--- src/rtl/seg_decode_pkg.sv ---
// Shared definitions for the seven-segment scan decoder.
// Holds the digit count, the segment bit positions on the segment bus and the
// active-high 7-bit pattern for each hex glyph (bit 0 = segment a).
package seg_decode_pkg;

  localparam int NUM_DIGITS = 4;

  localparam int SEG_A  = 0;
  localparam int SEG_B  = 1;
  localparam int SEG_C  = 2;
  localparam int SEG_D  = 3;
  localparam int SEG_E  = 4;
  localparam int SEG_F  = 5;
  localparam int SEG_G  = 6;
  localparam int SEG_DP = 7;

  localparam logic [6:0] PAT_0 = 7'h3F;
  localparam logic [6:0] PAT_1 = 7'h06;
  localparam logic [6:0] PAT_2 = 7'h5B;
  localparam logic [6:0] PAT_3 = 7'h4F;
  localparam logic [6:0] PAT_4 = 7'h66;
  localparam logic [6:0] PAT_5 = 7'h6D;
  localparam logic [6:0] PAT_6 = 7'h7D;
  localparam logic [6:0] PAT_7 = 7'h07;
  localparam logic [6:0] PAT_8 = 7'h7F;
  localparam logic [6:0] PAT_9 = 7'h6F;
  localparam logic [6:0] PAT_A = 7'h77;
  localparam logic [6:0] PAT_B = 7'h7C;
  localparam logic [6:0] PAT_C = 7'h39;
  localparam logic [6:0] PAT_D = 7'h5E;
  localparam logic [6:0] PAT_E = 7'h79;
  localparam logic [6:0] PAT_F = 7'h71;

endpackage

--- src/rtl/segment_hex_decoder.sv ---
// Combinational inverse of the hex-to-seven-segment encoder.
// Ports:
//   pattern_i  active-high segments a-g (bit 0 = a)
//   nibble_o   recovered hex value (0 when there is no match)
//   match_o    high when pattern_i is one of the sixteen hex glyphs
module segment_hex_decoder
  import seg_decode_pkg::*;
(
  input  logic [6:0] pattern_i,
  output logic [3:0] nibble_o,
  output logic       match_o
);

  // A blank pattern (all segments off) is not a glyph and falls to the default.
  always_comb begin
    nibble_o = 4'h0;
    match_o  = 1'b1;
    case (pattern_i)
      PAT_0:   nibble_o = 4'h0;
      PAT_1:   nibble_o = 4'h1;
      PAT_2:   nibble_o = 4'h2;
      PAT_3:   nibble_o = 4'h3;
      PAT_4:   nibble_o = 4'h4;
      PAT_5:   nibble_o = 4'h5;
      PAT_6:   nibble_o = 4'h6;
      PAT_7:   nibble_o = 4'h7;
      PAT_8:   nibble_o = 4'h8;
      PAT_9:   nibble_o = 4'h9;
      PAT_A:   nibble_o = 4'hA;
      PAT_B:   nibble_o = 4'hB;
      PAT_C:   nibble_o = 4'hC;
      PAT_D:   nibble_o = 4'hD;
      PAT_E:   nibble_o = 4'hE;
      PAT_F:   nibble_o = 4'hF;
      default: match_o  = 1'b0;
    endcase
  end

endmodule

--- src/rtl/segment_scan_decoder.sv ---
// Watches a multiplexed four-digit seven-segment bus and recovers the digits
// being shown. A (select, segment) pair is captured once it has been stable
// for SETTLE cycles; once all four digits have been captured the frame is
// published on digits_o/dps_o with a one-cycle frame_valid_o strobe.
// Ports:
//   clk_i, rst_ni      clock and asynchronous active-low reset
//   seg_select_i       digit strobes, bit k selects digit k
//   seg_write_i        segments a-g in bits 0-6, decimal point in bit 7
//   err_clear_i        clears the sticky error flags
//   digits_o           last frame, digit0 in [15:12] .. digit3 in [3:0]
//   dps_o              decimal point of digit k in bit k
//   frame_valid_o      pulse when digits_o/dps_o update
//   changed_o          pulse with frame_valid_o when the digits differ
//   stale_o            no successful capture for TIMEOUT cycles
//   err_pattern_o      sticky: captured pattern was not a hex glyph
//   err_select_o       sticky: several digits selected in a stable window
module segment_scan_decoder
  import seg_decode_pkg::*;
#(
  parameter int SETTLE         = 4,
  parameter int TIMEOUT        = 1000000,
  parameter bit SEL_ACTIVE_LOW = 1'b1,
  parameter bit SEG_ACTIVE_LOW = 1'b1
) (
  input  logic        clk_i,
  input  logic        rst_ni,
  input  logic [3:0]  seg_select_i,
  input  logic [7:0]  seg_write_i,
  input  logic        err_clear_i,
  output logic [15:0] digits_o,
  output logic [3:0]  dps_o,
  output logic        frame_valid_o,
  output logic        changed_o,
  output logic        stale_o,
  output logic        err_pattern_o,
  output logic        err_select_o
);

  localparam int SW = $clog2(SETTLE + 1);
  localparam int TW = $clog2(TIMEOUT + 1);
  localparam logic [SW-1:0] SETTLE_MAX  = SW'(SETTLE);
  localparam logic [SW-1:0] SETTLE_LAST = SW'(SETTLE - 1);
  localparam logic [TW-1:0] TIME_MAX    = TW'(TIMEOUT);
  // Input registers reset to the bus idle level so release does not look busy.
  localparam logic [3:0] SEL_IDLE = {4{SEL_ACTIVE_LOW}};
  localparam logic [7:0] SEG_IDLE = {8{SEG_ACTIVE_LOW}};

  logic [3:0]    selRaw_q, selPrev_q;
  logic [7:0]    segRaw_q, segPrev_q;
  logic [SW-1:0] settleCnt_q, settleCnt_d;
  logic [TW-1:0] timeoutCnt_q, timeoutCnt_d;
  logic [3:0]    seen_q, seen_d;
  logic [15:0]   digitBuf_q, digitBuf_d;
  logic [3:0]    dpBuf_q, dpBuf_d;
  logic [15:0]   digits_q, digits_d;
  logic [3:0]    dps_q, dps_d;
  logic          frameValid_q, frameValid_d;
  logic          changed_q, changed_d;
  logic          stale_q, stale_d;
  logic          errPattern_q, errPattern_d;
  logic          errSelect_q, errSelect_d;

  logic [3:0] selNorm;
  logic [7:0] segNorm;
  logic       pairChanged;
  logic       captureEvt;
  logic       oneSel;
  logic       multiSel;
  logic       capOk;
  logic [3:0] nibble;
  logic       match;

  assign selNorm     = selRaw_q ^ {4{SEL_ACTIVE_LOW}};
  assign segNorm     = segRaw_q ^ {8{SEG_ACTIVE_LOW}};
  assign pairChanged = (selRaw_q != selPrev_q) || (segRaw_q != segPrev_q);
  // Fires only on the count's step into SETTLE, once per stable window.
  assign captureEvt  = !pairChanged && (settleCnt_q == SETTLE_LAST);
  assign multiSel    = |(selNorm & (selNorm - 4'd1));
  assign oneSel      = (selNorm != 4'h0) && !multiSel;
  assign capOk       = captureEvt && oneSel && match;

  segment_hex_decoder u_hexDecoder (
    .pattern_i (segNorm[SEG_G:SEG_A]),
    .nibble_o  (nibble),
    .match_o   (match)
  );

  always_comb begin
    settleCnt_d  = settleCnt_q;
    timeoutCnt_d = timeoutCnt_q;
    seen_d       = seen_q;
    digitBuf_d   = digitBuf_q;
    dpBuf_d      = dpBuf_q;
    digits_d     = digits_q;
    dps_d        = dps_q;
    frameValid_d = 1'b0;
    changed_d    = 1'b0;
    errPattern_d = errPattern_q;
    errSelect_d  = errSelect_q;

    if (pairChanged) begin
      settleCnt_d = '0;
    end else if (settleCnt_q != SETTLE_MAX) begin
      settleCnt_d = settleCnt_q + 1'b1;
    end

    // Publish the completed frame; the buffers still hold it this cycle.
    if (seen_q == 4'hF) begin
      digits_d     = digitBuf_q;
      dps_d        = dpBuf_q;
      frameValid_d = 1'b1;
      changed_d    = (digitBuf_q != digits_q);
      seen_d       = 4'h0;
    end

    if (timeoutCnt_q == TIME_MAX) begin
      seen_d = 4'h0;
    end

    // Applied after the clears above so a capture here seeds the next frame.
    if (capOk) begin
      for (int k = 0; k < NUM_DIGITS; k++) begin
        if (selNorm[k]) begin
          digitBuf_d[4*(NUM_DIGITS-1-k) +: 4] = nibble;
          dpBuf_d[k]                          = segNorm[SEG_DP];
          seen_d[k]                           = 1'b1;
        end
      end
    end

    if (capOk) begin
      timeoutCnt_d = '0;
    end else if (timeoutCnt_q != TIME_MAX) begin
      timeoutCnt_d = timeoutCnt_q + 1'b1;
    end
    stale_d = (timeoutCnt_d == TIME_MAX);

    // A new error event outranks a simultaneous clear.
    if (err_clear_i) begin
      errPattern_d = 1'b0;
      errSelect_d  = 1'b0;
    end
    if (captureEvt && multiSel) begin
      errSelect_d = 1'b1;
    end
    if (captureEvt && oneSel && !match) begin
      errPattern_d = 1'b1;
    end
  end

  always_ff @(posedge clk_i or negedge rst_ni) begin
    if (!rst_ni) begin
      selRaw_q     <= SEL_IDLE;
      selPrev_q    <= SEL_IDLE;
      segRaw_q     <= SEG_IDLE;
      segPrev_q    <= SEG_IDLE;
      settleCnt_q  <= '0;
      timeoutCnt_q <= '0;
      seen_q       <= 4'h0;
      digitBuf_q   <= 16'h0;
      dpBuf_q      <= 4'h0;
      digits_q     <= 16'h0;
      dps_q        <= 4'h0;
      frameValid_q <= 1'b0;
      changed_q    <= 1'b0;
      stale_q      <= 1'b0;
      errPattern_q <= 1'b0;
      errSelect_q  <= 1'b0;
    end else begin
      selRaw_q     <= seg_select_i;
      selPrev_q    <= selRaw_q;
      segRaw_q     <= seg_write_i;
      segPrev_q    <= segRaw_q;
      settleCnt_q  <= settleCnt_d;
      timeoutCnt_q <= timeoutCnt_d;
      seen_q       <= seen_d;
      digitBuf_q   <= digitBuf_d;
      dpBuf_q      <= dpBuf_d;
      digits_q     <= digits_d;
      dps_q        <= dps_d;
      frameValid_q <= frameValid_d;
      changed_q    <= changed_d;
      stale_q      <= stale_d;
      errPattern_q <= errPattern_d;
      errSelect_q  <= errSelect_d;
    end
  end

  assign digits_o      = digits_q;
  assign dps_o         = dps_q;
  assign frame_valid_o = frameValid_q;
  assign changed_o     = changed_q;
  assign stale_o       = stale_q;
  assign err_pattern_o = errPattern_q;
  assign err_select_o  = errSelect_q;

endmodule

--- config.mk ---
export PLATFORM = asap7
export DESIGN_NAME = segment_scan_decoder
export DESIGN_NICKNAME = d
export VERILOG_FILES = /design/src/rtl/seg_decode_pkg.sv /design/src/rtl/segment_hex_decoder.sv /design/src/rtl/segment_scan_decoder.sv
export SDC_FILE = /design/constraint.sdc
export NUM_CORES = 1
export LEC_CHECK = 0
export BUFFER_PORTS_ARGS = -buffer_cell BUFx2_ASAP7_75t_R
export CAP_MARGIN = 0
export CORE_ASPECT_RATIO = 0.8
export CORE_MARGIN = 2
export CORE_UTILIZATION = 64
export CORNER = WC
export DETAILED_ROUTE_END_ITERATION = 8
export GPL_TIMING_DRIVEN = 0
export PLACE_DENSITY = 0.86
export SETUP_SLACK_MARGIN = 5.0
export SYNTH_ARGS = -nofsm -noshare
export SYNTH_HDL_FRONTEND = slang
export SYNTH_HIERARCHICAL = 1
export SYNTH_MINIMUM_KEEP_SIZE = 0
export SYNTH_SLANG_ARGS = --single-unit
--- constraint.sdc ---
# times in ps, capacitances in fF
create_clock -name clk_i -period 880 [get_ports clk_i]
set_input_delay 88 -clock clk_i [delete_from_list [all_inputs] [get_ports clk_i]]
set_output_delay 88 -clock clk_i [all_outputs]
set_load 2 [all_outputs]
==> results of run 1 <==
==> layer usage <==
metal / up-vias / global-route usage / wire length [µm]
M4: 18 / 0.0215 / 154
M6: 0 / 0 / 0
M5: 0 / 0.0135 / 15
M2: 2495 / 0.176 / 454
M7: - / 0 / 0
M1: 1693 / - / -
M3: 348 / 0.149 / 599
==> worst reg2reg max path: stages (launching register included) <==
cell         delay (ps)
DFFASRHQNx1         147
INVx2                40
AND3x1               36
AO22x1               45
OR3x2                65
OR4x2                75
AND4x1               28
BUFx3                36
INVx1                47
BUFx2                71
AND3x1               50
==> layout make-up <==
type                    instances  area share
flip-flops and latches         96       0.448
multi-input cells             261       0.346
repair buffers                 54      0.0551
tie cells                      96      0.0516
inverters                      61      0.0330
well taps                      66      0.0237
plain buffers                  19      0.0192
clock buffers                  12      0.0181
clock inverters                 4     0.00520
==> flip-flops by register name (all words and copies together) (netlist names) <==
| name | count |
|---|---|
| seen_q | 4 |
| selPrev_q | 4 |
| digitBuf_q | 16 |
| digits_o | 16 |
| selRaw_q | 4 |
| err_pattern_o | 1 |
| settleCnt_q | 3 |
| segRaw_q | 8 |
| dpBuf_q | 4 |
| frame_valid_o | 1 |
| stale_o | 1 |
| changed_o | 1 |
| timeoutCnt_q | 20 |
| segPrev_q | 8 |
| err_select_o | 1 |
| dps_o | 4 |
==> per-stage QoR <==
step	power, µW	instances	setup WS (ps)
floorplan	74.8	533	272
global placement	78.4	638	227
detailed placement	79.5	640	217
CTS	140	669	210
global route	143	669	186
finish	139	669	210
==> cells in the mapped netlist (all sizes together) (5+ instances only) <==
master / number
DFFASRHQN: 96
INV: 61
NAND2: 33
AO21: 30
OA21: 26
AND3: 23
BUF: 19
XNOR2: 19
AOI21: 18
XOR2: 16
AND2: 13
OR4: 12
NOR2: 11
OR3: 11
AND4: 9
OR5: 6
AND5: 5
AO32: 5
OAI21: 5
==> power by group <==
group	switching, µW	internal (µW)	leakage (µW)
clock	34.1	26.6	0.0331
sequential	1.56	62.6	0.193
combinational	7.80	5.59	0.666
total	43.5	94.8	0.892
==> final timing paths <==
path | startpoint | endpoint | slack [ps] | depth (start not counted)
hold reg to reg | seen_q[2] | seen_q[2] | 84 | 1
setup reg to reg | segRaw_q[1] | timeoutCnt_q[13] | 210 | 10
min in group asynchronous | rst_ni | frame_valid_o | 14 | 2
setup / recovery | segRaw_q[1] | timeoutCnt_q[13] | 210 | 10
max in group asynchronous | rst_ni | segRaw_q[7] | 679 | 4
hold / removal | seg_write_i[1] | segRaw_q[1] | 13 | 2
==> cell families (layout without fill, tap and decap cells) <==
kind of cell,count (synthesis),count (layout),share of synthesized area
adders and majority gates,1,1,0.00191
buffers and inverters,80,150,0.0616
and+or+nand+nor,127,127,0.174
xor gates and xnor gates,35,35,0.0817
AOI/OAI and AO/OA,98,98,0.151
DFF,96,96,0.529
other,1,96,0.000635
==> what timing repair did <==
| item | 4_1_cts | 5_1_grt |
|---|---|---|
| endpoints found under the setup margin | 0 | 0 |
| endpoints found under the hold margin | 27 | 0 |
| hold buffers | 13 | 0 |
==> impl_metrics.env, run 1 <==
export IMPL_drc=0
export IMPL_start_util=0.672
export IMPL_die_w_um=15.6
export IMPL_path_common_cell="AND3x1"
export IMPL_cp_num_buf_inv=4
export IMPL_grt_pass1_wl_um=2030
export IMPL_final_nets=613
export IMPL_multi_input_area_um2=28.2
export IMPL_tightestPinTransition_ps=136
export IMPL_worstPathMaxFanout=11
export IMPL_cts_htree_levels=3
export IMPL_cts_setup_buffers=0
export IMPL_cts_buffers=9
export IMPL_avgSynthCellArea_um2=0.157
export IMPL_fillCellCount=458
export IMPL_cp_slowest_cell="DFFASRHQNx1"
export IMPL_dr_pass1_iters=4
export IMPL_yosysWarnings=33
export IMPL_finClkSkew_ps=7.70
export IMPL_synthCells=438
export IMPL_synthTopCellsByArea="DFFASRHQNx1 53%, NAND2x1 4.2%, XNOR2x2 4.2%"
export IMPL_ant_nets=0
export IMPL_dp_hpwl_um=944
export IMPL_worstSetupPathType="reg2reg"
export IMPL_drtIter0Drc=173
export IMPL_power_density_nw_per_um2=1710
export IMPL_wire_per_inst_um=1.83
export IMPL_worstSkewPairLatency_ps=96
export IMPL_worstPathArrival_ps=736
export IMPL_status="complete, no violations"
export IMPL_rsz0062_at_grt="no"
export IMPL_port_buffers=39
export IMPL_syn2layout_area_growth_pct=18.1
export IMPL_slowest_delay_ps=147
export IMPL_die_y_um=13.3
export IMPL_finalHoldViolations=0
export IMPL_p_leak_uw=0.892
export IMPL_viasPerCell=6.81
export IMPL_cts_tree="built"
export IMPL_vias=4554
export IMPL_dieArea_um2=207
export IMPL_yosys_area_top_type="DFFASRHQNx1"
export IMPL_grt_usage=0.0737
export IMPL_slew_viol_final=0
export IMPL_dpl_cell_area_um2=78.5
export IMPL_cts_sinks=96
export IMPL_grt_max_degree=40
export IMPL_synth_cell_types=37
export IMPL_ys_seq_elements=96
export IMPL_design_area_um2=81.3
export IMPL_min_period_over_period=0.762
export IMPL_diodes=0
export IMPL_fin_crit_ps=670
export IMPL_wl_um=1220
export IMPL_slew_headroom=0.574
export IMPL_seq_area_frac_synth=0.529
export IMPL_post_cts_resized=0
export IMPL_setup_viol=0
export IMPL_seq_area_um2=36.4
export IMPL_synth_ff_type="DFFASRHQNx1"
export IMPL_clock_tree_root_cell="BUFx4"
export IMPL_fin_hold_ws_ps=13.1
export IMPL_crit_path_start_kind="flop"
export IMPL_grt_remaining_overflow=0
export IMPL_mappedNetlistArea_um2=68.8
export IMPL_grt_pass1_vias=4193
export IMPL_tns_ps=0
export IMPL_fmax_ghz=1.49
export IMPL_placement_rows=33
export IMPL_hold_path_class="in2reg"
export IMPL_clk_pin_slew_ps=43
export IMPL_layout_common_cells="96 x DFFASRHQNx1, 96 x TIEHIx1, 66 x BUFx2, 60 x INVx1, 33 x NAND2x1"
export IMPL_yosys_area_top_type_share=0.529
export IMPL_end_kind="flop"
export IMPL_crit_required_ps=946
export IMPL_vdd_ir_drop_max_v=0.00103
export IMPL_routabilityCongestion=0.553
export IMPL_io_pins=40
export IMPL_drv_cap=0
export IMPL_drive_above_1_share=0.299
export IMPL_critical_path_top_delay_family="simple AND/OR/NAND/NOR gates"
export IMPL_cts_path_max_buffers=2
export IMPL_core_um2=102
export IMPL_cp_cell_sequence="INVx2 > AND3x1 > AO22x1 > OR3x2 > OR4x2 > AND4x1 > BUFx3 > INVx1 > BUFx2 > AND3x1"
export IMPL_utilization=0.793
export IMPL_synthArstFlopShare=1.00
(Power assumes the default switching activity.)
==> inputs of run 2 (changes only) <==
--- a/config.mk
+++ b/config.mk
@@ -9,11 +9,11 @@
 export CAP_MARGIN = 0
 export CORE_ASPECT_RATIO = 0.8
 export CORE_MARGIN = 2
-export CORE_UTILIZATION = 64
+export CORE_UTILIZATION = 60
 export CORNER = WC
 export DETAILED_ROUTE_END_ITERATION = 8
 export GPL_TIMING_DRIVEN = 0
-export PLACE_DENSITY = 0.86
+export PLACE_DENSITY = 0.81
 export SETUP_SLACK_MARGIN = 5.0
 export SYNTH_ARGS = -nofsm -noshare
 export SYNTH_HDL_FRONTEND = slang
==> constraint.sdc (replaced) <==
# times in ps, capacitances in fF
create_clock -name clk_i -period 690 [get_ports clk_i]
set_input_delay 69 -clock clk_i [delete_from_list [all_inputs] [get_ports clk_i]]
set_output_delay 69 -clock clk_i [all_outputs]
set_load 2 [all_outputs]
==> run 2 against run 1 <==
Core utilization decreased by 3.8 points. Worst hold slack improved by 5.2 ps. Global-route usage is 0.13 points lower. Via count up 2.1%. Combinational power rose by 36%. Clock skew is 0.19 ps higher. Sequential share of layout area decreased by 0.56 points. Register-to-register slack lost 190 ps. First-iteration DRC count shrank 25%. Sequential power increased by 28%.
==> impl_metrics.env, run 2 (synthesized netlist as in run 1, its figures left out) <==
export IMPL_hold_path_class="in2async"
export IMPL_cts_buffers=9
export IMPL_slew_headroom=0.571
export IMPL_finalNonFillerCells=687
export IMPL_diodes=0
export IMPL_cts_htree_levels=3
export IMPL_cts_path_max_buffers=2
export IMPL_tns_ps=0
export IMPL_p_leak_uw=0.902
export IMPL_grt_max_degree=45
export IMPL_routabilityCongestion=0.559
export IMPL_grt_pass1_vias=4150
export IMPL_drv_cap=0
export IMPL_wire_per_inst_um=1.85
export IMPL_power_density_nw_per_um2=2060
export IMPL_crit_path_start_kind="flop"
export IMPL_wl_m3_um=609
export IMPL_worstPathArrival_ps=730
export IMPL_utilization=0.755
export IMPL_seq_area_um2=36.4
export IMPL_viasPerCell=6.77
export IMPL_worstSetupPathType="reg2reg"
export IMPL_drc=0
export IMPL_fin_crit_ps=666
export IMPL_vias=4651
export IMPL_multi_input_area_um2=28.2
export IMPL_wl_um=1270
export IMPL_layout_common_cells="96 x DFFASRHQNx1, 96 x TIEHIx1, 86 x BUFx2, 60 x INVx1, 33 x NAND2x1"
export IMPL_vdd_ir_drop_max_v=0.000888
export IMPL_end_kind="flop"
export IMPL_setup_viol=0
export IMPL_dr_pass1_iters=3
export IMPL_fmax_ghz=1.50
export IMPL_m4_length_um=129
export IMPL_clock_tree_root_cell="BUFx4"
export IMPL_core_um2=109
export IMPL_die_w_um=16.0
export IMPL_dp_cells=642
export IMPL_io_pins=40
export IMPL_final_nets=630
export IMPL_slew_viol_final=0
export IMPL_finalHoldViolations=0
export IMPL_worstPathMaxFanout=10
export IMPL_grt_usage=0.0724
export IMPL_regMostFlops="timeoutCnt_q"
export IMPL_tightestPinTransition_ps=137
export IMPL_min_period_over_period=0.965
export IMPL_fillCellCount=544
export IMPL_status="complete, no violations"
export IMPL_cts_tree="built"
export IMPL_largest_reg_flops=20
export IMPL_grt_pass1_wl_um=2080
export IMPL_clk_pin_slew_ps=39
export IMPL_drive_above_1_share=0.317
export IMPL_die_y_um=13.6
export IMPL_dieArea_um2=217
export IMPL_cts_sinks=96
export IMPL_drtIter0Drc=129
export IMPL_wirelength_m2_um=515
export IMPL_placement_rows=34
export IMPL_dp_hpwl_um=960
export IMPL_worstSkewPairLatency_ps=95
export IMPL_syn2layout_area_growth_pct=19.6
export IMPL_ant_nets=0
export IMPL_start_util=0.631
export IMPL_rsz0062_at_grt="no"
export IMPL_port_buffers=39
export IMPL_grt_remaining_overflow=0
export IMPL_finalPower_uw=169
export IMPL_crit_required_ps=755
export IMPL_finClkSkew_ps=7.89
[run 2: changes by cell type in the layout (fill, tap and decap cells not counted), sizes merged]
cell / change
INV: -2
BUF: +18
[run 2: critical path, stage by stage, from the launching register on]
cell         delay (ps)
DFFASRHQNx1         147
AND2x4               57
AND3x2               30
OA21x2               36
OR3x2                64
OR4x2                74
AND4x1               27
BUFx3                36
INVx1                43
BUFx2                67
AND3x1               50
[run 2: path summary, 6_finish.rpt]
path,startpoint,to,slack [ps],cells after the start
max in group asynchronous,rst_ni,selPrev_q[3],509,5
hold / removal,rst_ni,segPrev_q[1],18,3
hold reg to reg,seen_q[0],seen_q[0],84,1
setup reg to reg,segRaw_q[2],timeoutCnt_q[13],24,10
min in group clk_i,seg_write_i[0],segRaw_q[0],22,3
setup / recovery,segRaw_q[2],timeoutCnt_q[13],24,10
[run 2: routing by layer]
metal,GRT usage,share of wire,vias to the layer above
M1,-,-,1726
M5,0.0156,0.013,0
M6,0,0,0
M4,0.0213,0.10,19
M3,0.140,0.48,307
M7,0,0,-
M2,0.176,0.41,2599
[run 2: repair_timing]
item | CTS | global route
endpoints found under the hold margin | 34 | 1
hold buffers | 27 | 1
endpoints found under the setup margin | 0 | 1
setup buffers | 0 | 2
gates resized for setup | 0 | 0
[run 2: cell type report]
| cell class | instances | area share |
|---|---|---|
| Buffer | 19 | 0.0189 |
| Tap cell | 68 | 0.0241 |
| Tie cell | 96 | 0.0510 |
| Inverter | 61 | 0.0326 |
| Timing Repair Buffer | 71 | 0.0708 |
| Clock inverter | 2 | 0.00213 |
| Clock buffer | 13 | 0.0163 |
| Multi-Input combinational cell | 261 | 0.342 |
| Sequential cell | 96 | 0.442 |
[run 2: power breakdown]
group	switching [µW]	internal [µW]	leakage (µW)
clock	40.4	27.6	0.0248
sequential	1.94	79.9	0.193
combinational	10.3	8.24	0.684
total	52.6	116	0.902
[run 2: stage by stage]
| step | hold WS [ps] | setup slack [ps] | area [µm²] |
|---|---|---|---|
| after floorplan | 26.2 | 82.2 | 73.0 |
| after global placement | 75.7 | 36.2 | 77.8 |
| after detailed placement | 75.9 | 31.6 | 78.6 |
| after CTS | 1.51 | 25.4 | 82.1 |
| after global routing | 13.6 | 5.40 | 82.3 |
| final | 18.3 | 24.3 | 82.3 |
